[src/rtl/dmem_block_mover.sv]
// Block copy / constant fill engine that masters the data-memory port while the CPU stalls on busy.
// Latency: copy 2N+1 cycles, fill N+1, zero length 1; no backpressure, start is ignored while busy.
module dmem_block_mover #(
  parameter int ADDR_W = 8,
  parameter int DATA_W = 8,
  parameter int LEN_W  = 9
) (
  input  logic              clk,
  input  logic              rst_n,
  input  logic              start,
  input  logic              mode,
  input  logic [ADDR_W-1:0] src_addr,
  input  logic [ADDR_W-1:0] dst_addr,
  input  logic [LEN_W-1:0]  length,
  input  logic [DATA_W-1:0] fill_data,
  output logic              busy,
  output logic              done,
  output logic [ADDR_W-1:0] mem_address,
  output logic [DATA_W-1:0] mem_write_data,
  output logic              mem_write,
  output logic              mem_read,
  input  logic [DATA_W-1:0] mem_read_data
);

  localparam logic [1:0] S_IDLE = 2'd0;
  localparam logic [1:0] S_RD   = 2'd1;
  localparam logic [1:0] S_WR   = 2'd2;
  localparam logic [1:0] S_FIN  = 2'd3;

  localparam logic [LEN_W-1:0] MAX_LEN = LEN_W'(1) << ADDR_W;

  logic [1:0]        state;
  logic [ADDR_W-1:0] src_q;
  logic [ADDR_W-1:0] dst_q;
  logic              mode_q;
  logic [DATA_W-1:0] fill_q;
  logic [DATA_W-1:0] data_q;
  logic [LEN_W-1:0]  len_q;
  logic [LEN_W-1:0]  idx;
  logic [LEN_W-1:0]  idx_nxt;

  assign idx_nxt = idx + LEN_W'(1);

  always_ff @(posedge clk or negedge rst_n) begin
    if (!rst_n) begin
      state  <= S_IDLE;
      src_q  <= '0;
      dst_q  <= '0;
      mode_q <= 1'b0;
      fill_q <= '0;
      data_q <= '0;
      len_q  <= '0;
      idx    <= '0;
    end else begin
      case (state)
        S_IDLE: begin
          if (start) begin
            src_q  <= src_addr;
            dst_q  <= dst_addr;
            mode_q <= mode;
            fill_q <= fill_data;
            len_q  <= (length > MAX_LEN) ? MAX_LEN : length;
            idx    <= '0;
            if (length == '0)
              state <= S_FIN;
            else if (mode)
              state <= S_WR;
            else
              state <= S_RD;
          end
        end
        S_RD: begin
          data_q <= mem_read_data;
          state  <= S_WR;
        end
        S_WR: begin
          idx <= idx_nxt;
          // Ascending byte-at-a-time order: overlapping copies re-read freshly written bytes.
          if (idx_nxt == len_q)
            state <= S_FIN;
          else
            state <= mode_q ? S_WR : S_RD;
        end
        S_FIN:   state <= S_IDLE;
        default: state <= S_IDLE;
      endcase
    end
  end

  // Outputs decode from state only, so async reset drops mem_write without a clock edge.
  always_comb begin
    busy           = 1'b0;
    done           = 1'b0;
    mem_address    = '0;
    mem_write_data = '0;
    mem_write      = 1'b0;
    mem_read       = 1'b0;
    case (state)
      S_RD: begin
        busy        = 1'b1;
        mem_read    = 1'b1;
        mem_address = src_q + idx[ADDR_W-1:0];
      end
      S_WR: begin
        busy           = 1'b1;
        mem_write      = 1'b1;
        mem_address    = dst_q + idx[ADDR_W-1:0];
        mem_write_data = mode_q ? fill_q : data_q;
      end
      S_FIN: begin
        busy = 1'b1;
        done = 1'b1;
      end
      default: ;
    endcase
  end

endmodule

[config.mk]
export PLATFORM = ihp-sg13g2
export DESIGN_NAME = dmem_block_mover
export DESIGN_NICKNAME = d
export VERILOG_FILES = /design/src/rtl/dmem_block_mover.sv
export SDC_FILE = /design/constraint.sdc
export NUM_CORES = 1
export LEC_CHECK = 0
export ABC_AREA = 1
export BUFFER_PORTS_ARGS = -buffer_cell sg13g2_buf_1
export CORE_MARGIN = 20
export CORE_UTILIZATION = 45
export DETAILED_ROUTE_END_ITERATION = 6
export GPL_TIMING_DRIVEN = 0
export PLACE_DENSITY = 0.65
export SYNTH_ARGS = -nofsm -noshare
export SYNTH_HDL_FRONTEND = slang
export SYNTH_SLANG_ARGS = --single-unit
[constraint.sdc]
create_clock -name clk -period 2 [get_ports clk]
set_clock_uncertainty 0.2 [all_clocks]
set_input_delay 0.1 -clock clk [delete_from_list [all_inputs] [get_ports clk]]
set_output_delay 0.1 -clock clk [all_outputs]
set_load 0.02 [all_outputs]
; Yosys cells after proc, flatten, opt, wreduce, memory -nomap -nowiden
; Index checks and enable logic that the tools add are counted.
[op_classes]
addsub = 3
order_cmp = 1
n_eq_ne = 5
mux = 16
n_reduce_logical = 6
[op_table]
columns = operator, count
row1 = $mux W9, 2
row2 = $pmux W9 S2, 1
row3 = $add A8 B8 Y8, 2
row4 = $mux W8, 2
row5 = $pmux W8 S2, 1
row6 = $mux W2, 5
row7 = $add A9 B1 Y9 const B, 1
row8 = $eq A9 B9 Y1, 1
row9 = $gt A9 B9 Y1 const B, 1
row10 = $logic_not A9 Y1, 1
row11 = $pmux W2 S4, 1
row12 = $eq A2 B2 Y1 const B, 2
row13 = $mux W1, 4
row14 = $reduce_and A2 Y1, 2
row15 = $reduce_or A3 Y1, 1
row16 = $eq A2 B1 Y1 const B, 1
row17 = $logic_not A2 Y1, 1
row18 = $ne A2 B2 Y1 const B, 1
row19 = $reduce_bool A2 Y1, 1
[totals]
reg_bits = 53
in_bits = 45
word_cells = 39

; Longest topological paths before layout
; Gate-level depths: netlist of run 1.
[depth]
word_depth = 4
depth_mapped = 18
ltp_nobuf = 18

; Worst setup path before layout of run 1
; No wires, ideal clock.
[synth_path]
path_type = register to output
start = register state[1]
end = output port mem_address[7]
arrival_ps = 1281
required_time_ps = 1700
setup_slack_ps = 419
path_stages_with_launch = 16
n_path_buf = 0
cell_sequence = dfrbpq_1 nand2_2 o21ai_1 xor2_1 nand2_1 nand2_2 nand2_2 nand2_2 nand2_2 nand2_2 nand2_2 nand2_2 nand2_2 nand2_2 nand2_2 a21oi_2
[synth_between]
elab_chain_len = 2
word_cells_on_any_way = 3
classes_between = eq/ne: 2 / mux: 1
[synth_rtl]
columns = item, line
row1 = "start, declared", 32  ; logic [1:0] state;
row2 = "start signal, assigned", 82  ; state <= mode_q ? S_WR : S_RD;
row3 = $eq A2 B2 Y1 / $eq A2 B1 Y1 (equally long branches), 98  ; case (state)
row4 = $pmux W8 S2 *, 98
row5 = "end, declared", 18  ; output logic [ADDR_W-1:0] mem_address,
; Mark *: on every way between the ends. The rest lies on a longest branch, timed or not.

; Worst setup path after layout of run 1
[layout_path]
start = register state[0]
end = output port mem_address[3]
; Same word-level chain as after synthesis.

==> summary.txt, run 1 <==
Status
  • Status: complete, but fails checks
  • Failing checks: negative setup slack

Die
  • Initial Util: 46.8%
  • Die height: 146 µm
  • Die Wd: 146 µm
  • Die area: 21200 µm²
  • Row count: 27
  • Tap cell count: 0
  • I/O pin count: 65
  • Core Box Area: 10700 µm²

Synthesis
  • Synthesized area: 5020 µm²
  • Syn Area/Cell: 16.6 µm²
  • Syn_nets: 347
  • Synth unique cells: 24
  • Top_reg_cell synth: dfrbpq_1
  • Yosys warns: 1
  • Largest area contributor in the netlist: dfrbpq_1
  • Top post-synthesis cells by area: dfrbpq_1, mux2_1, nand2_1
  • Synth top area share: 51.7%
  • Register area share after synthesis: 51.7%
  • Most common library cells after synthesis: dfrbpq_1, nand2_1, o21ai_1, inv_1, mux2_1
  • Most common cell in the netlist: dfrbpq_1
  • Syn Inst Count: 302
  • Synth Register Bits: 53

Critical path
  • CP peak stage delay: 0.20 ns
  • Critical path type: flop to primary output
  • CP Capture Type: primary output
  • WP data arrival: 1.71 ns
  • Startpoint Class: flop
  • Max FO, Critical Path: 7
  • WP buf/inv: 9
  • WP data required: 1.70 ns
  • Most frequent cell on the critical path: buf_1
  • Critical path's top delay family: buffers and inverters
  • Worst path cell trace: inv_4 -> nand2_2 -> buf_8 -> o21ai_1 -> xor2_1 -> nand2_2 -> nand2_2 -> buf_1 -> buf_1 -> buf_1 -> buf_1 -> buf_1 -> buf_1 -> nor2_1 -> nor3_2 -> buf_2
  • Crit-path slowest cell: dfrbpq_2

Finish
  • Ant diodes: 0
  • Syn-to-layout area delta: 38.3%
  • NumNets Final: 529
  • Share of layout cells above drive strength 1: 9.69%

Power and ir drop
  • Worst vdd ir: 8640 µV
  • Pleak: 0.286 µW
  • Power Total: 4660 µW
  • P per Cell Area: 671 nW/µm²

Timing
  • Max-fanout violation count: 0
  • Hold slack: 0.107 ns
  • RSZ-0062 raised after global routing: yes
  • Fmax: 0.499 GHz
  • Final Hold Fails: 0
  • Final min period: 2.01 ns
  • Slew headroom: 89.7%
  • Final period util: 100%
  • Worst Tran Pin Value: 0.258 ns
  • Slew Limit Fails: 0
  • Final Setup Violations: 1
  • Final Worst Setup Slack: -0.00593 ns

Route
  • Routed WL per cell: 22.9 µm
  • Violation count after the first detailed-routing iteration: 116
  • Drt first pass iters: 4
  • Vias post-DR: 2592
  • DRT antenna net count: 0
  • DRC violations left: 0
  • Vias/cell: 5.34
  • Drt total wl: 11.1 mm

Global routing
  • Vias in the first global route: 2730
  • First-pass GRT wire length: 17.6 mm
  • Largest net degree at the start of global routing: 9
  • Initial antenna violation count: 0
  • Total gr overflow: 0
  • Total track usage: 7.38%

Clocking
  • CTS root buf: buf_4
  • Worst-skew pair later-pin latency: 0.23 ns
  • Clock slew at reported path FFs: 0.05 ns
  • # H-tree levels: 3
  • CTS Buffer Depth: 2
  • CTS Buf Count: 9
  • Clk sink count: 53
  • CTS tree: built

Run
  • MaxCap Viol Count: 0

Placed design
  • Final Wtd Congestion: 0.539
  • DP Wirelength: 7.92 mm
  • I/O Buffers: 64

Min path
  • Worst hold path class: flop to flop
## cell families (layout without fill, tap and decap cells)
logic type	count (synthesis)	count (layout)	synth area share (%)
and+or+nand+nor	101	101	16.6
DFF	53	53	51.7
AOI/OAI and AO/OA	52	52	9.51
buffers and inverters	47	230	5.93
muxes	28	28	10.1
xor gates and xnor gates	21	21	6.07
## worst paths after layout
path,depth (start not counted),endpoint,start,slack [ns]
max in group asynchronous,5,src_q[2]$_DFFE_PN0P_,rst_n,0.53
max reg2reg,10,state[1]$_DFFE_PN0P_,idx[1]$_DFFE_PN0P_,0.17
min in group asynchronous,2,idx[8]$_DFFE_PN0P_,rst_n,0.24
min,2,idx[8]$_DFFE_PN0P_,idx[8]$_DFFE_PN0P_,0.11
max,16,mem_address[3],state[0]$_DFFE_PN0P_,-0.006
min reg2reg,2,idx[8]$_DFFE_PN0P_,idx[8]$_DFFE_PN0P_,0.11
## state kept, by name (all words and copies together) (netlist names)
signal  flops
data_q      8
dst_q       8
fill_q      8
idx         9
len_q       9
mode_q      1
src_q       8
state       2
## what timing repair did
item | CTS | global route
endpoints found under the hold margin | 46 | 0
hold buffers | 44 | 0
pin swaps | 5 | 7
setup buffers | 55 | 6
setup endpoints to repair | 16 | 14
resized for setup | 8 | 21
## worst register-to-register path: cells and delay by family (launching register included)
family	cells	stage delay, ns
xor gates and xnor gates	2	0.28
DFF	1	0.26
AOI/OAI and AO/OA	1	0.07
and+or+nand+nor	7	0.91
## cell type report
type	count	area [µm²]
timing repair buffer	171	1730
fill	541	3790
clock buffer	9	131
multi-input combinational	202	2160
inverter	36	203
buffer	11	96.2
sequential	53	2600
clock inverter	3	16.3
## cells in the final DEF (no fill, tap or decap)
cell type / n
inv_2: 1
dlygate4sd3_1: 44
mux2_1: 28
buf_8: 6
nor2_1: 13
xor2_1: 5
buf_4: 9
o21ai_1: 38
nor3_2: 1
nand3_1: 5
a21oi_2: 1
nor3_1: 5
inv_4: 1
xnor2_1: 16
or2_1: 3
nor4_1: 2
buf_1: 125
nand2_1: 45
nand2b_1: 2
a21oi_1: 13
nand4_1: 2
and3_1: 2
and2_1: 1
buf_2: 7
inv_1: 37
nor2_2: 4
nand2_2: 15
dfrbpq_1: 51
dfrbpq_2: 2
nor2b_1: 1
## report_power, final
group / switching, µW / internal [µW]
clock network: 229 / 171
registers: 146 / 2070
logic: 1040 / 995
total: 1420 / 3240
## through the flow
stage	setup WS, ns	cells	utilization, %	TNS, ns	cell area, µm²
after floorplan	0.419	302	-	0	5020
after global placement	0.131	366	51.1	0	5480
after detailed placement	0.0118	385	52.4	0	5620
after CTS	-0.00167	496	64.5	-0.00167	6920
after global routing	-0.139	485	64.7	-0.408	6940
final	-0.00593	485	64.7	-0.00593	6940
## metal layers
layer	vias to the layer above	share of wire, %	GRT usage [%]	routed length, µm
Metal5	-	0	0	0
Metal4	0	1.9	0.151	207
Metal3	32	44	11.6	4920
Metal2	1168	54	18.6	5970
Metal1	1392	-	-	-
(Power assumes the default switching activity.)
==> run 2, diff against run 1 <==
- CELL_PAD_IN_SITES_DETAIL_PLACEMENT: default -> 0
- CELL_PAD_IN_SITES_GLOBAL_PLACEMENT: default -> 1
- CORE_UTILIZATION: 45 -> 43
- PLACE_DENSITY: 0.65 -> 0.77
- REMOVE_ABC_BUFFERS: default -> 1
==> run 2 against run 1 <==
Compared with the run above: the run now ends clean; combinational power down 8%; via count shrank 5.6%; global-route usage shrank 0.66 points; first-iteration DRC count rose by 19%; maximum frequency grew 1.5%; sequential power about the same; utilization fell by 2.7 points; highest routed layer unchanged.
==> summary.txt, run 2 (synthesis gave the netlist of run 1 again) <==
Status
  • Status: complete, no violations

Critical path
  • WP data required: 1.70 ns (about the same)
  • Max FO, Critical Path: 6 (-1)
  • Critical path type: flop to primary output
  • Startpoint Class: flop
  • Crit-path slowest cell: dfrbpq_2
  • Most frequent cell on the critical path: nand2_2
  • WP data arrival: 1.68 ns (-0.03 ns)
  • CP peak stage delay: 0.20 ns (about the same)
  • CP Capture Type: primary output
  • R2r setup slk: 0.18 ns (about the same)
  • Worst path cell trace: inv_4 -> nand2_2 -> buf_8 -> o21ai_1 -> xor2_1 -> nand2_2 -> nand2_2 -> nand2_2 -> nand2_2 -> nand2_2 -> nand2_2 -> nand2_2 -> nand2_2 -> nand2_2 -> nand2_2 -> nand2_2 -> a21oi_2 -> buf_8

Clocking
  • CTS Buf Count: 9 (unchanged)
  • # H-tree levels: 3 (unchanged)
  • Clock slew at reported path FFs: 0.05 ns (about the same)
  • CTS Buffer Depth: 2 (unchanged)
  • Clk sink count: 53 (unchanged)
  • Worst-skew pair later-pin latency: 0.23 ns (about the same)
  • CTS root buf: buf_4
  • CTS tree: built

Placed design
  • Final Wtd Congestion: 0.512 (-5.0%)
  • I/O Buffers: 64 (unchanged)
  • DP Wirelength: 7.65 mm (-3.5%)

Route
  • Vias post-DR: 2448 (-5.6%)
  • Routed WL per cell: 22.1 µm (-3.5%)
  • DRT antenna net count: 0 (unchanged)
  • Violation count after the first detailed-routing iteration: 138 (+19%)
  • Vias/cell: 5.23 (-2.1%)
  • Metal3 routed WL: 4.50 mm (-8.5%)
  • DRC violations left: 0 (unchanged)
  • DR WL Metal4: 130 µm (-37%)
  • Drt total wl: 10.3 mm (-6.9%)
  • WL Metal2: 5.70 mm (-4.5%)
  • Drt first pass iters: 6 (+2)

Power and ir drop
  • Clock share of power: 8.8% (+0.2 points)
  • P per Cell Area: 664 nW/µm² (-1.1%)
  • Pleak: 0.304 µW (+6.6%)
  • Power Total: 4510 µW (-3.1%)
  • Combinational Power Share: 41.7% (-2.1 points)
  • Pint: 3160 µW (-2.4%)
  • Reg power frac: 49.5% (+1.9 points)
  • Worst vdd ir: 7300 µV (-16%)
  • Net Sw Frac: 29.9% (-0.54 points)
  • Psw: 1350 µW (-4.8%)

Global routing
  • Largest net degree at the start of global routing: 9 (unchanged)
  • Initial antenna violation count: 0 (unchanged)
  • Total track usage: 6.72% (-0.66 points)
  • Vias in the first global route: 2624 (-3.9%)
  • First-pass GRT wire length: 16.5 mm (-6.6%)
  • Total gr overflow: 0 (unchanged)

Timing
  • Hold slack: 0.0478 ns (-0.0589 ns)
  • Setup TNS: 0 ns (+0.00593 ns)
  • Max-fanout violation count: 0 (unchanged)
  • Final min period: 1.98 ns (-0.0304 ns)
  • RSZ-0062 raised after global routing: yes
  • Fmax: 0.506 GHz (+1.5%)
  • Final Hold Fails: 0 (unchanged)
  • Final Setup Violations: 0 (-1)
  • Worst Tran Pin Value: 0.267 ns (+0.00890 ns)
  • Slew Limit Fails: 0 (unchanged)
  • Slew headroom: 89.4% (-0.35 points)
  • Final period util: 98.8% (-1.5 points)

Finish
  • Final Core Density: 61.9% (-2.7 points)
  • Syn-to-layout area delta: 35.4%
  • Commonest cells after routing, fill and taps aside: buf_1, dfrbpq_1, nand2_1, dlygate4sd3_1, o21ai_1
  • Ant diodes: 0 (unchanged)
  • Commonest non-fill, non-tap cell in the layout: buf_1
  • Largest regs: idx: 9 flops, len_q: 9 flops
  • NumNets Final: 512 (-3.2%)
  • Share of layout cells above drive strength 1: 10.5% (+0.78 points)

Die
  • Initial Util: 45.7% (-1.0 points)
  • I/O pin count: 65 (unchanged)
  • Die area: 21900 µm² (+3.4%)
  • Core Box Area: 11000 µm² (+2.3%)
  • Row count: 27 (unchanged)
  • Die height: 148 µm (+1.7%)
  • Die Wd: 148 µm (+1.7%)
  • Tap cell count: 0 (unchanged)

Min path
  • Worst hold path class: primary input to flop

Run
  • MaxCap Viol Count: 0 (unchanged)
[run 2: cell count changes in the layout (fill, tap and decap cells not counted)]
cell / delta
buf_1: -18
nand2_2: +1
buf_2: +2
nand2_1: -1
buf_4: +1
buf_8: -2
[run 2: power by group through the flow]
| stage | clock network, µW | registers, µW | logic, µW |
|---|---|---|---|
| floorplan | 0 | 2220 | 1090 |
| global placement | 0 | 2270 | 1420 |
| detailed placement | 0 | 2260 | 1500 |
| CTS | 408 | 2230 | 1760 |
| global route | 444 | 2270 | 2080 |
| finish | 396 | 2230 | 1880 |
[run 2: per-layer routing]
| layer | part of all wire, % | GRT usage, % | vias to the layer above |
|---|---|---|---|
| Metal2 | 55 | 17.6 | 1066 |
| Metal4 | 1.3 | 0 | 0 |
| Metal3 | 44 | 10.2 | 32 |
| Metal5 | 0 | 0 | - |
| Metal1 | - | - | 1350 |
[run 2: cell type report]
type                       count  area, µm²
timing repair buffer         165       1690
sequential                    53       2600
inverter                      36        203
clock buffer                   9        131
clock inverter                 3       16.3
multi-input combinational    202       2160
fill                         582       4180
[run 2: final timing paths]
check,startpoint,to,depth (start not counted)
worst max-delay path,state[0]$_DFFE_PN0P_,mem_address[7],18
worst min-delay path,length[8],len_q[8]$_DFFE_PN0P_,4
worst max register to register,idx[0]$_DFFE_PN0P_,state[1]$_DFFE_PN0P_,10
worst min register to register,idx[4]$_DFFE_PN0P_,idx[4]$_DFFE_PN0P_,2
max in group asynchronous,rst_n,fill_q[5]$_DFFE_PN0P_,5
min in group asynchronous,rst_n,src_q[0]$_DFFE_PN0P_,3
[run 2: what timing repair did]
action                     in CTS  in global routing
gates resized for setup         9                 22
hold endpoints to repair       45                  0
setup endpoints to repair       6                 10
gates cloned                    0                  0
hold buffers                   44                  0
setup buffers                  32                  7
pin swaps                       6                 10
[run 2: through the flow]
stage | area [µm²] | setup WS [ns] | instances
6_report | 6800 | 0.0245 | 468
5_1_grt | 6800 | -0.103 | 468
4_1_cts | 6710 | 0.00292 | 468
3_5_place_dp | 5580 | -0.135 | 381
3_3_place_gp | 5390 | -0.931 | 355
2_1_floorplan | 4920 | -0.368 | 291
[run 2: worst max-delay path: cells and delay by family, from the launching register on]
family                    cells  cell delay, ns
DFF                           1            0.20
xor gates and xnor gates      1            0.17
buffers and inverters         3            0.22
and+or+nand+nor              12            0.64
AOI/OAI and AO/OA             2            0.21
==> run 3, diff against run 2 <==
- ABC_AREA: 1 -> 0
- CORE_UTILIZATION: 43 -> 45
- PLACE_DENSITY: 0.77 -> 0.78
==> run 3 against run 2 <==
Compared with the run above: the flow now finishes with violations (negative setup slack); area after synthesis grew 15%; non-clock buffer count shrank 5; setup slack lost 0.11 ns; final area grew 9.3%; register-to-register slack lost 0.03 ns; count of clock-buffer cells in the layout is the same; critical endpoint unchanged.
==> summary.txt, run 3 <==
Die
  • Tap cell count: 0 (unchanged)
  • Die Wd: 153 µm (+3.5%)
  • Core Box Area: 12400 µm² (+13%)
  • Row count: 29 (+7.4%)
  • Die area: 23500 µm² (+7.1%)
  • Die height: 153 µm (+3.5%)
  • Initial Util: 46.7% (+0.93 points)
  • I/O pin count: 65 (unchanged)

Finish
  • Commonest cells after routing, fill and taps aside: buf_1, dfrbpq_1, mux2_1
  • Final Core Density: 60.1% (-1.9 points)
  • NumNets Final: 542 (+5.9%)
  • Syn-to-layout area delta: 28.7%
  • Commonest non-fill, non-tap cell in the layout: buf_1
  • Largest regs: idx: 9 flops, len_q: 9 flops
  • Share of layout cells above drive strength 1: 6.83% (-3.6 points)
  • Ant diodes: 0 (unchanged)

Critical path
  • Startpoint Class: flop
  • CP Capture Type: primary output
  • Max FO, Critical Path: 3 (-3)
  • Critical path type: flop to primary output
  • WP data required: 1.70 ns (about the same)
  • WP data arrival: 1.78 ns (+0.10 ns)

Synthesis
  • Syn Inst Count: 348 (+15%)
  • Synth unique cells: 31 (+29%)
  • Register area share after synthesis: 45.0% (-6.7 points)
  • Yosys warns: 1 (unchanged)
  • Most common cell in the netlist: dfrbpq_1
  • Synthesized area: 5770 µm² (+15%)
  • Syn Area/Cell: 16.6 µm² (-0.23%)
  • Top post-synthesis cells by area: dfrbpq_1, mux2_1, nand2_1
  • Most common library cells after synthesis: dfrbpq_1, mux2_1, nand2_1, inv_1, o21ai_1
  • Synth Register Bits: 53 (unchanged)
  • Top_reg_cell synth: dfrbpq_1
  • Synth top area share: 45.0% (-6.7 points)
  • Largest area contributor in the netlist: dfrbpq_1

Timing
  • Worst Tran Pin Value: 0.266 ns (-0.000808 ns)
  • RSZ-0062 raised after global routing: yes
  • Final Hold Fails: 0 (unchanged)
  • Final Worst Setup Slack: -0.0825 ns (-0.107 ns)
  • Max-fanout violation count: 0 (unchanged)
  • Setup TNS: -0.300 ns (-0.300 ns)
  • Slew headroom: 89.4% (about the same)
  • Fmax: 0.480 GHz (-5.1%)
  • Slew Limit Fails: 0 (unchanged)
  • Final Setup Violations: 5 (+5)
  • Final period util: 104% (+5.4 points)
  • Final min period: 2.08 ns (+0.107 ns)

Placed design
  • Final Wtd Congestion: 0.514 (+0.47%)
  • DP Wirelength: 8.75 mm (+14%)
  • Post-placement setup slack: -0.484 ns (-0.348 ns)
  • I/O Buffers: 64 (unchanged)

Route
  • Drt total wl: 12.0 mm (+16%)
  • Vias/cell: 5.94 (+13%)
  • DRC violations left: 0 (unchanged)
  • Vias post-DR: 2956 (+21%)
  • Violation count after the first detailed-routing iteration: 160 (+16%)
  • Drt first pass iters: 4 (-2)
  • Routed WL per cell: 24.1 µm (+9.3%)
  • DRT antenna net count: 0 (unchanged)

Global routing
  • Total track usage: 6.95% (+0.23 points)
  • Vias in the first global route: 3078 (+17%)
  • Largest net degree at the start of global routing: 9 (unchanged)
  • Total gr overflow: 0 (unchanged)
  • Initial antenna violation count: 0 (unchanged)
  • First-pass GRT wire length: 19.1 mm (+16%)

Clocking
  • CTS Buf Count: 9 (unchanged)
  • # H-tree levels: 3 (unchanged)
  • Clk sink count: 53 (unchanged)
  • Worst-skew pair later-pin latency: 0.24 ns (about the same)
  • CTS root buf: buf_4
  • Clock slew at reported path FFs: 0.05 ns (about the same)
  • CTS Buffer Depth: 2 (unchanged)
  • CTS tree: built

Power and ir drop
  • P per Cell Area: 679 nW/µm² (+2.4%)
  • Clock share of power: 8.1% (-0.7 points)
  • Pleak: 0.358 µW (+18%)
  • Psw: 1640 µW (+21%)
  • Pint: 3410 µW (+7.8%)
  • Power Total: 5040 µW (+12%)
  • Worst vdd ir: 7710 µV (+5.6%)
  • Combinational Power Share: 46.6% (+4.9 points)
  • Reg power frac: 45.3% (-4.2 points)
  • Net Sw Frac: 32.5% (+2.6 points)

Min path
  • Worst hold path class: primary input to flop

Status
  • Status: complete, but fails checks
  • Failing checks: negative setup slack

Run
  • MaxCap Viol Count: 0 (unchanged)
run 3: worst paths after layout:
path,cells after the start,startpoint,to,slack (ns)
setup / recovery,12,state[0]$_DFFE_PN0P_,mem_address[7],-0.08
hold / removal,3,length[8],len_q[8]$_DFFE_PN0P_,0.01
setup reg to reg,8,idx[1]$_DFFE_PN0P_,state[1]$_DFFE_PN0P_,0.15
hold reg to reg,2,len_q[1]$_DFFE_PN0P_,len_q[1]$_DFFE_PN0P_,0.10
max in group asynchronous,5,rst_n,len_q[0]$_DFFE_PN0P_,0.72
min in group asynchronous,2,rst_n,state[0]$_DFFE_PN0P_,0.06
run 3: cell families after synthesis:
| family | Yosys count | synth area share [%] |
|---|---|---|
| buf+inv | 44 | 5.66 |
| compound gates | 60 | 10.7 |
| simple gates | 123 | 18.4 |
| flops | 53 | 45.0 |
| mux | 49 | 15.5 |
| xor+xnor | 19 | 4.78 |
run 3: layout make-up:
class | count | area (µm²)
clock buffers | 9 | 131
clock inverters | 3 | 16.3
fillers | 647 | 4940
inverters | 22 | 132
multi-input cells | 251 | 2870
flip-flops and latches | 53 | 2600
repair buffers | 160 | 1680
run 3: stage by stage:
step | instance area [µm²] | hold WS [ns] | instances
2_1_floorplan | 5570 | -0.00299 | 326
3_3_place_gp | 6030 | 0.0857 | 390
3_5_place_dp | 6320 | 0.0876 | 429
4_1_cts | 7400 | 0.000533 | 497
5_1_grt | 7430 | 0.0172 | 498
6_report | 7430 | 0.0140 | 498
run 3: what timing repair did:
item	4_1_cts	5_1_grt
setup buffers	14	1
resized for setup	28	3
endpoints found under the setup margin	7	5
hold endpoints to repair	43	0
pin swaps	8	6
hold buffers	43	0
run 3: per-layer routing:
layer   global-route usage, %  part of all wire, %  routed length (µm)
Metal2                   18.2                   55                6640
Metal3                   10.4                   41                4920
Metal4                  0.194                  3.7                 450
Metal5                      0                    0                   0
run 3: power by group through the flow:
stage	registers [µW]	logic [µW]	clock network, µW
6_report	2290	2350	406
5_1_grt	2320	2580	447
4_1_cts	2280	2290	421
3_5_place_dp	2300	2010	0
3_3_place_gp	2390	1850	0
2_1_floorplan	2300	1450	0
run 3: critical path, stage by stage, from the launching register on:
cell and delay [ns]:
dfrbpq_2 0.20, buf_8 0.07, nand2b_2 0.11, buf_8 0.09
inv_8 0.03, buf_8 0.07, mux2_2 0.19, a221oi_1 0.15
a22oi_1 0.14, a21oi_2 0.12, mux2_1 0.17, nand2b_1 0.08
buf_2 0.10
